<file path="src/rtl/fdiv_pack_pkg.sv">
// Shared binary32 field definitions, bias, canonical quiet NaN and operand classes
// for the divider result packer.
package fdiv_pack_pkg;

   localparam int EXP_W  = 8;
   localparam int FRAC_W = 23;
   localparam int BIAS   = 127;

   localparam logic [EXP_W-1:0] EXP_MAX = '1;
   localparam logic [31:0]      QNAN    = 32'h7FC0_0000;

   typedef enum logic [1:0] {
      CLS_ZERO,
      CLS_INF,
      CLS_NAN,
      CLS_NORM
   } fp_class_t;

endpackage

</file>
<file path="src/rtl/fdiv_classify.sv">
// Combinational binary32 operand classifier: splits out sign and biased exponent
// and reports zero/inf/NaN/normal, treating subnormals as zero.
module fdiv_classify
   import fdiv_pack_pkg::*;
(
   input  logic [31:0]      value,
   output fp_class_t        cls,
   output logic             sign,
   output logic [EXP_W-1:0] biased_exp
);

   always_comb begin
      sign       = value[31];
      biased_exp = value[30:23];
      cls        = CLS_NORM;
      if (biased_exp == '0)
         cls = CLS_ZERO;
      else if (biased_exp == EXP_MAX)
         cls = (value[FRAC_W-1:0] != '0) ? CLS_NAN : CLS_INF;
   end

endmodule

</file>
<file path="src/rtl/fdiv_pack.sv">
// Two-stage valid/ready packer turning operands plus a divider mantissa quotient into a
// binary32 quotient with truncation and flush-to-zero. Sticky flags need FDIV_FLAGS_EN.
module fdiv_pack
   import fdiv_pack_pkg::*;
#(
   parameter int FP_DW = 32
) (
   input  logic             clk,
   input  logic             rst,
   input  logic             in_valid,
   output logic             in_ready,
   input  logic [FP_DW-1:0] div_rb,
   input  logic [FP_DW-1:0] div_rc,
   input  logic [FP_DW-1:0] div_ra,
   output logic             out_valid,
   input  logic             out_ready,
   output logic [FP_DW-1:0] out_ra,
   input  logic             flag_clr,
   output logic             div_lvf_flag,
   output logic             div_luf_flag,
   output logic             div_dz_flag,
   output logic             div_nv_flag
);

   fp_class_t        cls_a, cls_b;
   logic             sign_a, sign_b;
   logic [EXP_W-1:0] exp_a, exp_b;

   logic             s1_valid;
   logic             s1_sign;
   logic [EXP_W-1:0] s1_ea, s1_eb;
   logic [23:0]      s1_q;
   fp_class_t        s1_cls_a, s1_cls_b;

   logic             out_adv;
   logic [9:0]       exp_raw, exp_adj;
   logic [FRAC_W-1:0] frac;
   logic [31:0]      res_ra;
   logic             res_lvf, res_luf, res_dz, res_nv;
   logic             ev_lvf, ev_luf, ev_dz, ev_nv;

   fdiv_classify u_class_a (
      .value      (div_rb),
      .cls        (cls_a),
      .sign       (sign_a),
      .biased_exp (exp_a)
   );

   fdiv_classify u_class_b (
      .value      (div_rc),
      .cls        (cls_b),
      .sign       (sign_b),
      .biased_exp (exp_b)
   );

   assign out_adv  = !out_valid || out_ready;
   assign in_ready = !s1_valid || out_adv;

   always_ff @(posedge clk or posedge rst) begin
      if (rst) begin
         s1_valid <= 1'b0;
         s1_sign  <= 1'b0;
         s1_ea    <= '0;
         s1_eb    <= '0;
         s1_q     <= '0;
         s1_cls_a <= CLS_ZERO;
         s1_cls_b <= CLS_ZERO;
      end else if (in_ready) begin
         s1_valid <= in_valid;
         if (in_valid) begin
            s1_sign  <= sign_a ^ sign_b;
            s1_ea    <= exp_a;
            s1_eb    <= exp_b;
            s1_q     <= div_ra[31:8];
            s1_cls_a <= cls_a;
            s1_cls_b <= cls_b;
         end
      end
   end

   // s1_q[23] is the quotient integer bit; when clear the mantissa is renormalised by one.
   always_comb begin
      exp_raw = {2'b00, s1_ea} - {2'b00, s1_eb} + 10'(BIAS);
      exp_adj = s1_q[23] ? exp_raw : exp_raw - 10'd1;
      frac    = s1_q[23] ? s1_q[22:0] : {s1_q[21:0], 1'b0};
      res_ra  = {s1_sign, exp_adj[EXP_W-1:0], frac};
      res_lvf = 1'b0;
      res_luf = 1'b0;
      res_dz  = 1'b0;
      res_nv  = 1'b0;
      if (s1_cls_a == CLS_NAN || s1_cls_b == CLS_NAN) begin
         res_ra = QNAN;
         res_nv = 1'b1;
      end else if ((s1_cls_a == CLS_ZERO && s1_cls_b == CLS_ZERO) ||
                   (s1_cls_a == CLS_INF  && s1_cls_b == CLS_INF)) begin
         res_ra = QNAN;
         res_nv = 1'b1;
      end else if (s1_cls_a == CLS_NORM && s1_cls_b == CLS_ZERO) begin
         res_ra = {s1_sign, EXP_MAX, {FRAC_W{1'b0}}};
         res_dz = 1'b1;
      end else if (s1_cls_a == CLS_INF) begin
         res_ra = {s1_sign, EXP_MAX, {FRAC_W{1'b0}}};
      end else if (s1_cls_a == CLS_ZERO || s1_cls_b == CLS_INF) begin
         res_ra = {s1_sign, 31'd0};
      end else if ($signed(exp_adj) >= 10'sd255) begin
         res_ra  = {s1_sign, EXP_MAX, {FRAC_W{1'b0}}};
         res_lvf = 1'b1;
      end else if ($signed(exp_adj) <= 10'sd0) begin
         res_ra  = {s1_sign, 31'd0};
         res_luf = 1'b1;
      end
   end

   always_ff @(posedge clk or posedge rst) begin
      if (rst) begin
         out_valid <= 1'b0;
         out_ra    <= '0;
         ev_lvf    <= 1'b0;
         ev_luf    <= 1'b0;
         ev_dz     <= 1'b0;
         ev_nv     <= 1'b0;
      end else if (out_adv) begin
         out_valid <= s1_valid;
         if (s1_valid) begin
            out_ra <= res_ra;
            ev_lvf <= res_lvf;
            ev_luf <= res_luf;
            ev_dz  <= res_dz;
            ev_nv  <= res_nv;
         end
      end
   end

   logic unused_ra_low;
   assign unused_ra_low = ^div_ra[7:0];

`ifdef FDIV_FLAGS_EN
   logic out_fire;
   logic lvf_q, luf_q, dz_q, nv_q;

   assign out_fire = out_valid && out_ready;

   // Events only count once the result actually leaves; a same-cycle set beats a clear.
   always_ff @(posedge clk or posedge rst) begin
      if (rst) begin
         lvf_q <= 1'b0;
         luf_q <= 1'b0;
         dz_q  <= 1'b0;
         nv_q  <= 1'b0;
      end else begin
         lvf_q <= (lvf_q && !flag_clr) || (out_fire && ev_lvf);
         luf_q <= (luf_q && !flag_clr) || (out_fire && ev_luf);
         dz_q  <= (dz_q  && !flag_clr) || (out_fire && ev_dz);
         nv_q  <= (nv_q  && !flag_clr) || (out_fire && ev_nv);
      end
   end

   assign div_lvf_flag = lvf_q;
   assign div_luf_flag = luf_q;
   assign div_dz_flag  = dz_q;
   assign div_nv_flag  = nv_q;
`else
   logic unused_flag_path;
   assign unused_flag_path = ^{flag_clr, ev_lvf, ev_luf, ev_dz, ev_nv};

   assign div_lvf_flag = 1'b0;
   assign div_luf_flag = 1'b0;
   assign div_dz_flag  = 1'b0;
   assign div_nv_flag  = 1'b0;
`endif

endmodule

</file>
<file path="config.mk">
export PLATFORM = asap7
export DESIGN_NAME = fdiv_pack
export DESIGN_NICKNAME = d
export VERILOG_FILES = /design/src/rtl/fdiv_pack_pkg.sv /design/src/rtl/fdiv_classify.sv /design/src/rtl/fdiv_pack.sv
export SDC_FILE = /design/constraint.sdc
export NUM_CORES = 1
export LEC_CHECK = 0
export ABC_AREA = 1
export ABC_CLOCK_PERIOD_IN_PS = 1025
export BUFFER_PORTS_ARGS = -buffer_cell BUFx2_ASAP7_75t_R
export CORE_MARGIN = 1.5
export CORE_UTILIZATION = 55
export CORNER = WC
export DETAILED_ROUTE_END_ITERATION = 7
export GPL_ROUTABILITY_DRIVEN = 0
export PLACE_DENSITY_LB_ADDON = 0.2
export SLEW_MARGIN = 20
export SYNTH_ARGS = -nofsm -noshare
export SYNTH_HDL_FRONTEND = slang
export SYNTH_HIERARCHICAL = 1
export SYNTH_MINIMUM_KEEP_SIZE = 0
export SYNTH_SLANG_ARGS = --single-unit
</file>
<file path="constraint.sdc">
# times in ps, capacitances in fF
create_clock -name clk -period 1025 [get_ports clk]
set_input_delay 102.5 -clock clk [delete_from_list [all_inputs] [get_ports clk]]
set_output_delay 102.5 -clock clk [all_outputs]
set_load 1 [all_outputs]
</file>
==> metrics.md, run 1 <==
| Metric | Value |
|---|---|
| Outcome | completed |
| CP Cell Sequence | INVx3, NAND2x2, FAx1, BUFx3, NAND3x1, AOI21x1, OAI21x1, NOR3x2, OAI21x1, NOR2x1, INVx1, FAx1, INVx1, AND3x1, OAI21x1, AOI21x1, NAND2x1, INVx1, NAND2x1, NOR2x1, AOI21x1, NAND3x2, OAI21x1 |
| Post-route cell area | about 99 um2 |
| Critical Path RT | approximately 1100 ps |
| Hold path startpoint | out_ready |
| Synth Register Bits | 79 |
| I/O Pins | 139 |
| Iter 0 DRT Violations | 152 |
| Setup_tns | 0 ps |
| Vias in the first global route | about 5,400 |
| Mean Syn Cell Area | roughly 0.13 um2 |
| Root Driver | BUFx4 |
| Gate Count Post-Synth | between 600 and 700 |
| CP Data Arrival Time | approximately 1000 ps |
| Per-cell routed wire length | between 1.5 and 2 um |
| CTS max path bufs | 2 |
| M2 Use GR | 19.2% |
| Port bufs | 125 |
| H-Tree Depth | 3 |
| Period utilization | between 90 and 100% |
| Least-Margin Pin Slew | around 260 ps |
| MaxCap Viol Count | 0 |
| Reg2Reg Depth | 23 |
| DR vias | 5,757 |
| Height of the chip | about 15 um |
| Synth area leader | DFFASRHQNx1 |
| Most common cell after layout, fill and taps aside | BUFx2 |
| Post-synthesis sequential area ratio | around 36% |
| Ys flop type | DFFASRHQNx1 |
| Buf/Inv on CP | 5 |
| Die Wd | 15.4 um |
| Reg-to-reg startpoint | s1_eb[0]$_DFFE_PP0P_ |
| CTS tree | built |
| First-pass GRT wire length | 2490 um |
| # hold bufs at CTS | 0 |
| DRT Wirelength | 1540 um |
| Most used routing layer | M2 |
| Fin. max-slew vios | 0 |
| Worst-path clk slew | between 40 and 50 ps |
| Crit end category | register |
| Layout overhead on the synthesized area | 17.3% |
| Slew HR | between 10% and 20% |
| Warning count from the yosys run | 34 |
| Synthesized area | 84.3 um2 |
| Critical Path Most Common Cell | OAI21x1 |
| DRC Markers | 0 |
| HPWL after DPL | 1250 um |
| Fmax | between 1 and 1.5 GHz |
| Final Hold Viols | 0 |
| Cell Pwr Density | between 2000 and 3000 nW/um2 |
| Reg2reg end | out_ra[18]$_DFFE_PP0P_ |
| Min cycle time layout | 935 ps |
| M3 Resource Use GR | between 10% and 20% |
| Vias per std cell | between 6 and 7 |
| Setup Viol. Count Final | 0 |
| Startpoint Class | register |
| Leak Pwr | about 900 nW |
| Later-pin clock latency in the skew report | between 90 and 100 ps |
| Hold Path Sink | out_valid$_DFFE_PP0P_ |
| FFs w/ async S/R, synth | 100% |
| Slowest cell on the critical path | DFFASRHQNx1 |
| Final Net Count | 955 |
| CTS buffer count | 9 |
| RSZ-0062 raised after global routing | false |
| Worst ir drop on vdd | approximately 0.9 mV |
| Die area | 236 um2 |
| Yosys top cell area share | between 30% and 40% |
| CP max stage delay | 115 ps |
| GR Overflow Total | 0 |
| Largest net degree at the start of global routing | around 90 |
| ANT nets after route | 0 |
| Crit-path leading delay family | simple AND/OR/NAND/NOR gates |
| Number of fill cells | 833 |
| Initial Util | between 50% and 60% |
| Global-route M4 utilization | roughly 5.0% |
| Total track usage | between 8 and 9% |
| # diodes | 0 |
| DRT Pass-1 Iters | 4 |
| Sequential cell area | ~30 um2 |
| HP Class | in2reg |
| Yosys cell types | 37 |
| Area of the multi-input gates | between 40 and 50 um2 |
| Num rows | 45 |
| Crit path max fanout | 11 |
| Dpl cell area | between 90 and 100 um2 |
| Synth top area cells | DFFASRHQNx1 36%, NOR2x1 13%, NAND2x1 9.2% |
| CORE AREA | approximately 150 um2 |
| CTS sink cnt | between 70 and 80 |
| Most frequent cells in the layout | 133 x BUFx2, 126 x NOR2x1, 89 x NAND2x1 |
| Setup Skew | between 7 and 8 ps |
| Flop2flop setup slack | between 80 and 90 ps |
| Hold Path Depth | 2 |
| Setup CP Type | reg2reg |
| Share of cells above drive strength 1 | a little over a quarter |
## logic make-up after synthesis
kind of cell             synth area share [%]
adder cells (fa/ha/maj)                 0.485
buffers and inverters                    9.83
flip-flops                               35.5
AO/OA/AOI/OAI                            19.0
XOR/XNOR                                 4.05
other                                   0.104
AND/OR/NAND/NOR                          31.0
## synthesized netlist by cell type, types with 6 or more instances
| master | count |
|---|---|
| AND2x2 | 11 |
| AND3x1 | 6 |
| AO21x1 | 71 |
| AOI21x1 | 29 |
| BUFx2 | 41 |
| DFFASRHQNx1 | 79 |
| INVx1 | 87 |
| INVx2 | 6 |
| NAND2x1 | 89 |
| NAND2x2 | 7 |
| NAND3x1 | 8 |
| NOR2x1 | 126 |
| NOR2x2 | 7 |
| OA21x2 | 7 |
| OAI21x1 | 36 |
| XNOR2x2 | 6 |
| XOR2x2 | 12 |
## area by class of cell
type                    instances  share of cell area [%]
clock buffers                  12                    1.39
clock inverters                 4                   0.649
inverters                      97                    4.59
multi-input cells             448                    46.8
flip-flops and latches         79                    30.3
well taps                      90                    2.66
tie cells                      83                    3.67
repair buffers                134                    9.97
## sequential cells by signal, summed over array words and instances (netlist names)
name and count:
out_ra 32, s1_q 24, s1_ea 8, s1_eb 8, s1_cls_a 2, s1_cls_b 2
out_valid 1, s1_sign 1, s1_valid 1
## worst reg2reg max path: stages, from the launching register on
cell and delay, ps:
DFFASRHQNx1 115, INVx3 26, NAND2x2 31, FAx1 71, BUFx3 40, NAND3x1 20, AOI21x1 45, OAI21x1 55
NOR3x2 39, OAI21x1 38, NOR2x1 21, INVx1 21, FAx1 44, INVx1 33, AND3x1 36, OAI21x1 15
AOI21x1 21, NAND2x1 32, INVx1 20, NAND2x1 20, NOR2x1 19, AOI21x1 52, NAND3x2 60, OAI21x1 31
## metrics by stage
step	power [mW]	utilization, %	instances	worst slack, ps	hold slack [ps]
after global routing	0.282	66.1	947	35.0	10.1
after global placement	0.220	64.4	927	51.2	88.9
after floorplan	0.203	-	751	89.1	85.8
after CTS	0.269	65.7	943	38.8	12.3
final	0.271	66.1	947	89.8	14.7
after detailed placement	0.222	64.4	927	43.4	90.7
## report_power, final
part	internal [mW]	leakage [nW]	switching (mW)
registers	0.0729	181	0.00938
clock network	0.0210	30.9	0.0267
logic	0.0591	686	0.0805
## layer usage
metal  part of all wire (%)  up-vias  wire length, um
M1                        -     2343                -
M2                       40     3049              610
M3                       42      311              646
M4                       15       52              232
M5                      3.4        2               52
M6                        0        0                0
M7                        0        -                0
## repair_timing
action / 4_1_cts / 5_1_grt
endpoints found under the hold margin: 0 / 0
setup buffers: 0 / 3
gates resized for setup: 0 / 1
endpoints found under the setup margin: 0 / 22
## worst max path at each step
stage | cells after the start | slack (ps) | from | endpoint
global placement | 21 | 51 | s1_ea[0]$_DFFE_PP0P_ | out_ra[12]$_DFFE_PP0P_
detailed placement | 23 | 43 | s1_ea[0]$_DFFE_PP0P_ | out_ra[13]$_DFFE_PP0P_
global route | 23 | 35 | s1_eb[0]$_DFFE_PP0P_ | out_ra[19]$_DFFE_PP0P_
CTS | 23 | 39 | s1_ea[0]$_DFFE_PP0P_ | out_ra[0]$_DFFE_PP0P_
finish | 23 | 90 | s1_eb[0]$_DFFE_PP0P_ | out_ra[18]$_DFFE_PP0P_
floorplan | 22 | 89 | s1_ea[0]$_DFFE_PP0P_ | out_ra[10]$_DFFE_PP0P_
Power figures use the tool's default switching activity.
==> run 2: changes to the inputs <==
- RECOVER_POWER: not set -> 100
==> metrics.md, run 2 (synthesis gave the netlist of run 1 again) <==
| Metric | Value |
|---|---|
| Number of fill cells | 835 (was 833) |
| Pwr Total | 0.271 mW (about the same) |
| Post-route cell area | 98.7 um2 (was 98.8 um2) |
| DR vias | 5,758 (was 5,757) |
| Dpl cell area | 96.3 um2 (unchanged) |
| CP Cell Sequence | INVx3, NAND2x1, FAx1, BUFx3, NAND3x1, AOI21x1, OAI21x1, NOR3x2, OAI21x1, NOR2x1, INVx1, FAx1, INVx1, AND3x1, OAI21x1, AOI21x1, NAND2x1, INVx1, NAND2x1, NOR2x1, AOI21x1, NAND3x2, OAI21x1 (was INVx3, NAND2x2, FAx1, BUFx3, NAND3x1, AOI21x1, OAI21x1, NOR3x2, OAI21x1, NOR2x1, INVx1, FAx1, INVx1, AND3x1, OAI21x1, AOI21x1, NAND2x1, INVx1, NAND2x1, NOR2x1, AOI21x1, NAND3x2, OAI21x1) |
| Area of the multi-input gates | 46.2 um2 (about the same) |
| Startpoint Class | register (unchanged) |
| Port bufs | 125 (unchanged) |
| Num rows | 45 (unchanged) |
| DRT Pass-1 Iters | 4 (unchanged) |
| Failing checks | max-slew violations |
| Most frequent cells in the layout | 134 x BUFx2, 126 x NOR2x1, 90 x NAND2x1 (was 133 x BUFx2, 126 x NOR2x1, 89 x NAND2x1) |
| Sequential cell area | 29.9 um2 (unchanged) |
| # hold bufs at CTS | 0 (unchanged) |
| Fin. max-slew vios | 140 (was 0) |
| Die Wd | 15.4 um (unchanged) |
| Total track usage | 8.12% (unchanged) |
| Leak Pwr | 895 nW (was 898 nW) |
| Least-Margin Pin Slew | 648 ps (was 256 ps) |
| I/O Pins | 139 (unchanged) |
| CP max stage delay | 115 ps (about the same) |
| Crit end category | register (unchanged) |
| Top flop regs | out_ra (32), s1_q (24) (unchanged) |
| GR Overflow Total | 0 (unchanged) |
| Critical Path RT | 1088 ps (about the same) |
| MaxCap Viol Count | 0 (unchanged) |
| Largest net degree at the start of global routing | 91 (unchanged) |
| Setup_tns | 0 ps (unchanged) |
| CORE AREA | 150 um2 (unchanged) |
| Worst-path clk slew | 40 ps (about the same) |
| Root Driver | BUFx4 (unchanged) |
| RSZ-0062 raised after global routing | false (unchanged) |
| Per-cell routed wire length | 1.63 um (about the same) |
| CTS sink cnt | 79 (unchanged) |
| Iter 0 DRT Violations | 152 (unchanged) |
| Crit-path leading delay family | simple AND/OR/NAND/NOR gates (unchanged) |
| H-Tree Depth | 3 (unchanged) |
| Later-pin clock latency in the skew report | 96 ps (about the same) |
| DRT Wirelength | 1540 um (about the same) |
| Share of cells above drive strength 1 | 26.3% (was 26.5%) |
| Largest Register | out_ra (unchanged) |
| M2 wire length | 610 um (unchanged) |
| Fmax | 1.05 GHz (was 1.07 GHz) |
| Critical Path Most Common Cell | OAI21x1 (unchanged) |
| First-pass GRT wire length | 2490 um (unchanged) |
| # diodes | 0 (unchanged) |
| Place WS | 43.4 ps (unchanged) |
| Max reg flops | 32 (unchanged) |
| DR WL M4 | 233 um (was 232 um) |
| Period utilization | 92.8% (was 91.2%) |
| Setup Skew | 7.41 ps (about the same) |
| CTS buffer count | 9 (unchanged) |
| Most common cell after layout, fill and taps aside | BUFx2 (unchanged) |
| Slowest cell on the critical path | DFFASRHQNx1 (unchanged) |
| Vias per std cell | 6.08 (about the same) |
| ANT nets after route | 0 (unchanged) |
| Setup slack after layout | 73.8 ps (was 89.8 ps) |
| CTS tree | built (unchanged) |
| DRC Markers | 0 (unchanged) |
| Buf/Inv on CP | 5 (unchanged) |
| Setup CP Type | reg2reg (unchanged) |
| Final Net Count | 955 (unchanged) |
| HPWL after DPL | 1250 um (unchanged) |
| Vias in the first global route | 5,381 (unchanged) |
| Crit path max fanout | 11 (unchanged) |
| Fin util | 66.0% (was 66.1%) |
| HP Class | in2reg (unchanged) |
| CP Data Arrival Time | 1014 ps (was 998 ps) |
| Initial Util | 56.3% (unchanged) |
| Setup Viol. Count Final | 0 (unchanged) |
| Cell Pwr Density | 2750 nW/um2 (was 2740 nW/um2) |
| Outcome | finished with violations (was completed) |
| Height of the chip | 15.4 um (unchanged) |
| CTS max path bufs | 2 (unchanged) |
| Min cycle time layout | 951 ps (was 935 ps) |
| WL M3 | 646 um (unchanged) |
| Slew HR | -103% (was 20.0%) |
| Final Hold Viols | 0 (unchanged) |
| Layout overhead on the synthesized area | 17.1% (was 17.3%) |
| Worst ir drop on vdd | 0.924 mV (was 0.923 mV) |
| Die area | 236 um2 (unchanged) |
==> run 2: repair_timing <==
action                                  4_1_cts  5_1_grt
endpoints found under the setup margin        0       22
setup buffers                                 0        3
resized for setup                             0        1
==> run 2: worst paths after layout <==
| check | slack, ps | from | cells after the start | endpoint |
|---|---|---|---|---|
| min in group asynchronous | 187 | rst | 2 | out_ra[6]$_DFFE_PP0P_ |
| max in group asynchronous | 530 | rst | 3 | out_ra[19]$_DFFE_PP0P_ |
| max | 74 | s1_eb[0]$_DFFE_PP0P_ | 23 | out_ra[18]$_DFFE_PP0P_ |
| min | 15 | out_ready | 2 | out_valid$_DFFE_PP0P_ |
| max reg2reg | 74 | s1_eb[0]$_DFFE_PP0P_ | 23 | out_ra[18]$_DFFE_PP0P_ |
| min reg2reg | 88 | s1_valid$_DFFE_PP0P_ | 1 | out_valid$_DFFE_PP0P_ |
==> run 2: worst register-to-register path, stage delays in order, from the launching register on <==
cell         delay, ps
DFFASRHQNx1        115
INVx3               22
NAND2x1             45
FAx1                77
BUFx3               40
NAND3x1             20
AOI21x1             45
OAI21x1             55
NOR3x2              39
OAI21x1             38
NOR2x1              21
INVx1               21
FAx1                44
INVx1               33
AND3x1              36
OAI21x1             15
AOI21x1             21
NAND2x1             32
INVx1               20
NAND2x1             20
NOR2x1              19
AOI21x1             52
NAND3x2             60
OAI21x1             31
==> run 2: through the flow <==
step,hold WS [ps],std cells
after floorplan,85.8,751
after detailed placement,90.7,927
after global routing,10.1,947
after CTS,12.3,943
final,14.9,947
after global placement,88.9,927
==> run 2: metal layers <==
metal  vias to the layer above  part of all wire (%)  GRT usage (%)
M7                           -                     0              0
M3                         315                    42           13.6
M5                           2                   3.4           2.50
M2                        3046                    40           19.2
M6                           0                     0              0
M4                          52                    15           5.04
M1                        2343                     -              -
==> run 2: final cells by class <==
| cell class | instances | share of cell area [%] |
|---|---|---|
| Multi-Input combinational cell | 448 | 46.8 |
| Tap cell | 90 | 2.66 |
| Tie cell | 83 | 3.68 |
| Inverter | 97 | 4.57 |
| Timing Repair Buffer | 134 | 9.91 |
| Clock buffer | 12 | 1.39 |
| Sequential cell | 79 | 30.3 |
| Clock inverter | 4 | 0.650 |
==> run 2: report_power, final <==
part	switching, mW	internal, mW	total [mW]
Clock	0.0267	0.0210	0.0478
Combinational	0.0804	0.0596	0.141
Sequential	0.00933	0.0730	0.0825
Total	0.116	0.154	0.271
==> run 3: changes to the inputs <==
- CORE_UTILIZATION: 55 -> 40
- GPL_TIMING_DRIVEN: not set -> 0
==> metrics.md, run 3 (synthesis gave the netlist of run 1 again) <==
| Metric | Value |
|---|---|
| Setup CP Type | reg2reg (unchanged) |
| Internal | 0.155 mW (was 0.154 mW) |
| Outcome | finished with violations (unchanged) |
| Worst-path clk slew | 35 ps (was 40 ps) |
| DR vias | 5,703 (was 5,758) |
| Most common cell after layout, fill and taps aside | BUFx2 (unchanged) |
| First-pass GRT wire length | 2640 um (was 2490 um) |
| Top flop regs | out_ra (32), s1_q (24) (unchanged) |
| # hold bufs at CTS | 0 (unchanged) |
| Clock Power Share | 16.4% (was 17.6%) |
| Vias per std cell | 5.71 (was 6.08) |
| RSZ-0062 raised after global routing | false (unchanged) |
| Leak Pwr | 948 nW (was 895 nW) |
| Worst ir drop on vdd | 0.752 mV (was 0.924 mV) |
| Setup Skew | 5.91 ps (was 7.41 ps) |
| Setup slack after layout | 60.3 ps (was 73.8 ps) |
| # diodes | 0 (unchanged) |
| Vias in the first global route | 5,407 (was 5,381) |
| Pwr Total | 0.270 mW (was 0.271 mW) |
| Per-cell routed wire length | 1.65 um (was 1.63 um) |
| Final Hold Viols | 0 (unchanged) |
| Setup_tns | 0 ps (unchanged) |
| DRC Markers | 0 (unchanged) |
| Critical Path RT | 1089 ps (was 1088 ps) |
| Cell Pwr Density | 2650 nW/um2 (was 2750 nW/um2) |
| Resize count post-CTS | 0 (unchanged) |
| Worst setup startpoint | s1_eb[0]$_DFFE_PP0P_ (unchanged) |
| DRT Pass-1 Iters | 4 (unchanged) |
| Least-Margin Pin Slew | 321 ps (was 648 ps) |
| CTS sink cnt | 79 (unchanged) |
| HP Class | in2reg (unchanged) |
| DR WL M4 | 189 um (was 233 um) |
| CTS max path bufs | 2 (unchanged) |
| M2 wire length | 703 um (was 610 um) |
| Place WS | 4.01 ps (was 43.4 ps) |
| Largest Register | out_ra (unchanged) |
| Port bufs | 123 (was 125) |
| GR Overflow Total | 0 (unchanged) |
| Crit path max fanout | 10 (was 11) |
| Share of cells above drive strength 1 | 29.1% (was 26.3%) |
| Part of the power in combinational logic | 53.3% (was 51.9%) |
| Sw frac | 42.1% (was 43.0%) |
| ANT nets after route | 0 (unchanged) |
| Layout overhead on the synthesized area | 20.8% (was 17.1%) |
| Hold path startpoint | out_ready (unchanged) |
| H-Tree Depth | 3 (unchanged) |
| CTS buffer count | 9 (unchanged) |
| Initial Util | 40.7% (was 56.3%) |
| Reg-to-reg startpoint | s1_eb[0]$_DFFE_PP0P_ (unchanged) |
| Iter 0 DRT Violations | 82 (was 152) |
| Die Wd | 17.5 um (was 15.4 um) |
| Die area | 307 um2 (was 236 um2) |
| Final Net Count | 993 (was 955) |
| Slew HR | -0.416% (was -103%) |
| Total track usage | 6.70% (was 8.12%) |
| Fmax | 1.04 GHz (was 1.05 GHz) |
| Height of the chip | 17.5 um (was 15.4 um) |
| Crit end category | register (unchanged) |
| MaxCap Viol Count | 0 (unchanged) |
| Failing checks | max-slew violations (unchanged) |
| P_sw | 0.114 mW (was 0.116 mW) |
| Max reg flops | 32 (unchanged) |
| CTS tree | built (unchanged) |
| Largest net degree at the start of global routing | 32 (was 91) |
| Later-pin clock latency in the skew report | 94 ps (was 96 ps) |
| Period utilization | 94.1% (was 92.8%) |
| Min cycle time layout | 965 ps (was 951 ps) |
| I/O Pins | 139 (unchanged) |
| Num rows | 53 (was 45) |
| Most frequent cells in the layout | 169 x BUFx2, 126 x NOR2x1, 89 x NAND2x1 (was 134 x BUFx2, 126 x NOR2x1, 90 x NAND2x1) |
| HPWL after DPL | 1420 um (was 1250 um) |
| WL M3 | 685 um (was 646 um) |
| CP Data Arrival Time | 1029 ps (was 1014 ps) |
| Setup Viol. Count Final | 0 (unchanged) |
| Fin. max-slew vios | 27 (was 140) |
| Startpoint Class | register (unchanged) |
| DRT Wirelength | 1650 um (was 1540 um) |
| CORE AREA | 207 um2 (was 150 um2) |
| Seq pwr share | 30.3% (was 30.4%) |
| Root Driver | BUFx4 (unchanged) |
## run 3: layer usage
layer | part of all wire [%] | global-route usage [%]
M7 | 0 | 0
M5 | 4.3 | 2.33
M3 | 42 | 11.4
M6 | 0 | 0
M2 | 43 | 15.9
M4 | 11 | 3.75
## run 3: what timing repair did
item / 4_1_cts / 5_1_grt
setup endpoints to repair: 1 / 20
pin swaps: 1 / 0
setup buffers: 2 / 1
## run 3: path summary, 6_finish.rpt
check / slack (ps) / endpoint / cells past startpoint
worst max-delay path: 60 / out_ra[18]$_DFFE_PP0P_ / 24
worst min-delay path: 19 / out_valid$_DFFE_PP0P_ / 2
worst max register to register: 60 / out_ra[18]$_DFFE_PP0P_ / 24
worst min register to register: 91 / out_valid$_DFFE_PP0P_ / 1
max in group asynchronous: 577 / out_valid$_DFFE_PP0P_ / 4
min in group asynchronous: 89 / out_ra[23]$_DFFE_PP0P_ / 2
## run 3: area by class of cell
class,count,area [um2]
Timing Repair Buffer,128,9.35
Fill cell,1178,105
Clock inverter,2,0.190
Sequential cell,79,29.9
Buffer,45,3.81
Tap cell,106,3.09
Inverter,97,4.48
Multi-Input combinational cell,447,45.9
Clock buffer,12,1.37
Tie cell,83,3.63
## run 3: power by group through the flow
stage                     Sequential, mW  Clock (mW)  Combinational, mW
final                             0.0818      0.0442              0.144
after global routing              0.0825      0.0472              0.153
after CTS                         0.0819      0.0447              0.146
after detailed placement          0.0835           0              0.145
after global placement            0.0837           0              0.143
after floorplan                   0.0826           0              0.120
## run 3: critical path: stages (launching register included)
cell         delay (ps)
DFFASRHQNx1         115
INVx3                26
NAND2x2              32
FAx1                 69
BUFx3                40
NAND3x1              20
AOI21x1              45
OAI21x1              56
NOR3x2               39
OAI21x1              38
NOR2x1               20
INVx1                21
FAx1                 76
INVx1                42
AND3x1               39
OAI21x1              14
AOI21x1              20
NAND2x1              32
INVx1                19
NAND2x1              19
NOR2x1               19
AOI21x1              32
NAND3x2              37
BUFx12f              41
OAI21x1              19
## run 3: metrics by stage
stage	utilization, %	std cells	cell area, um2	hold slack [ps]
floorplan	-	751	87.8	85.8
global placement	48.2	980	99.9	90.7
detailed placement	48.5	982	101	90.5
CTS	49.4	998	102	15.1
global route	49.2	999	102	9.79
finish	49.2	999	102	18.7
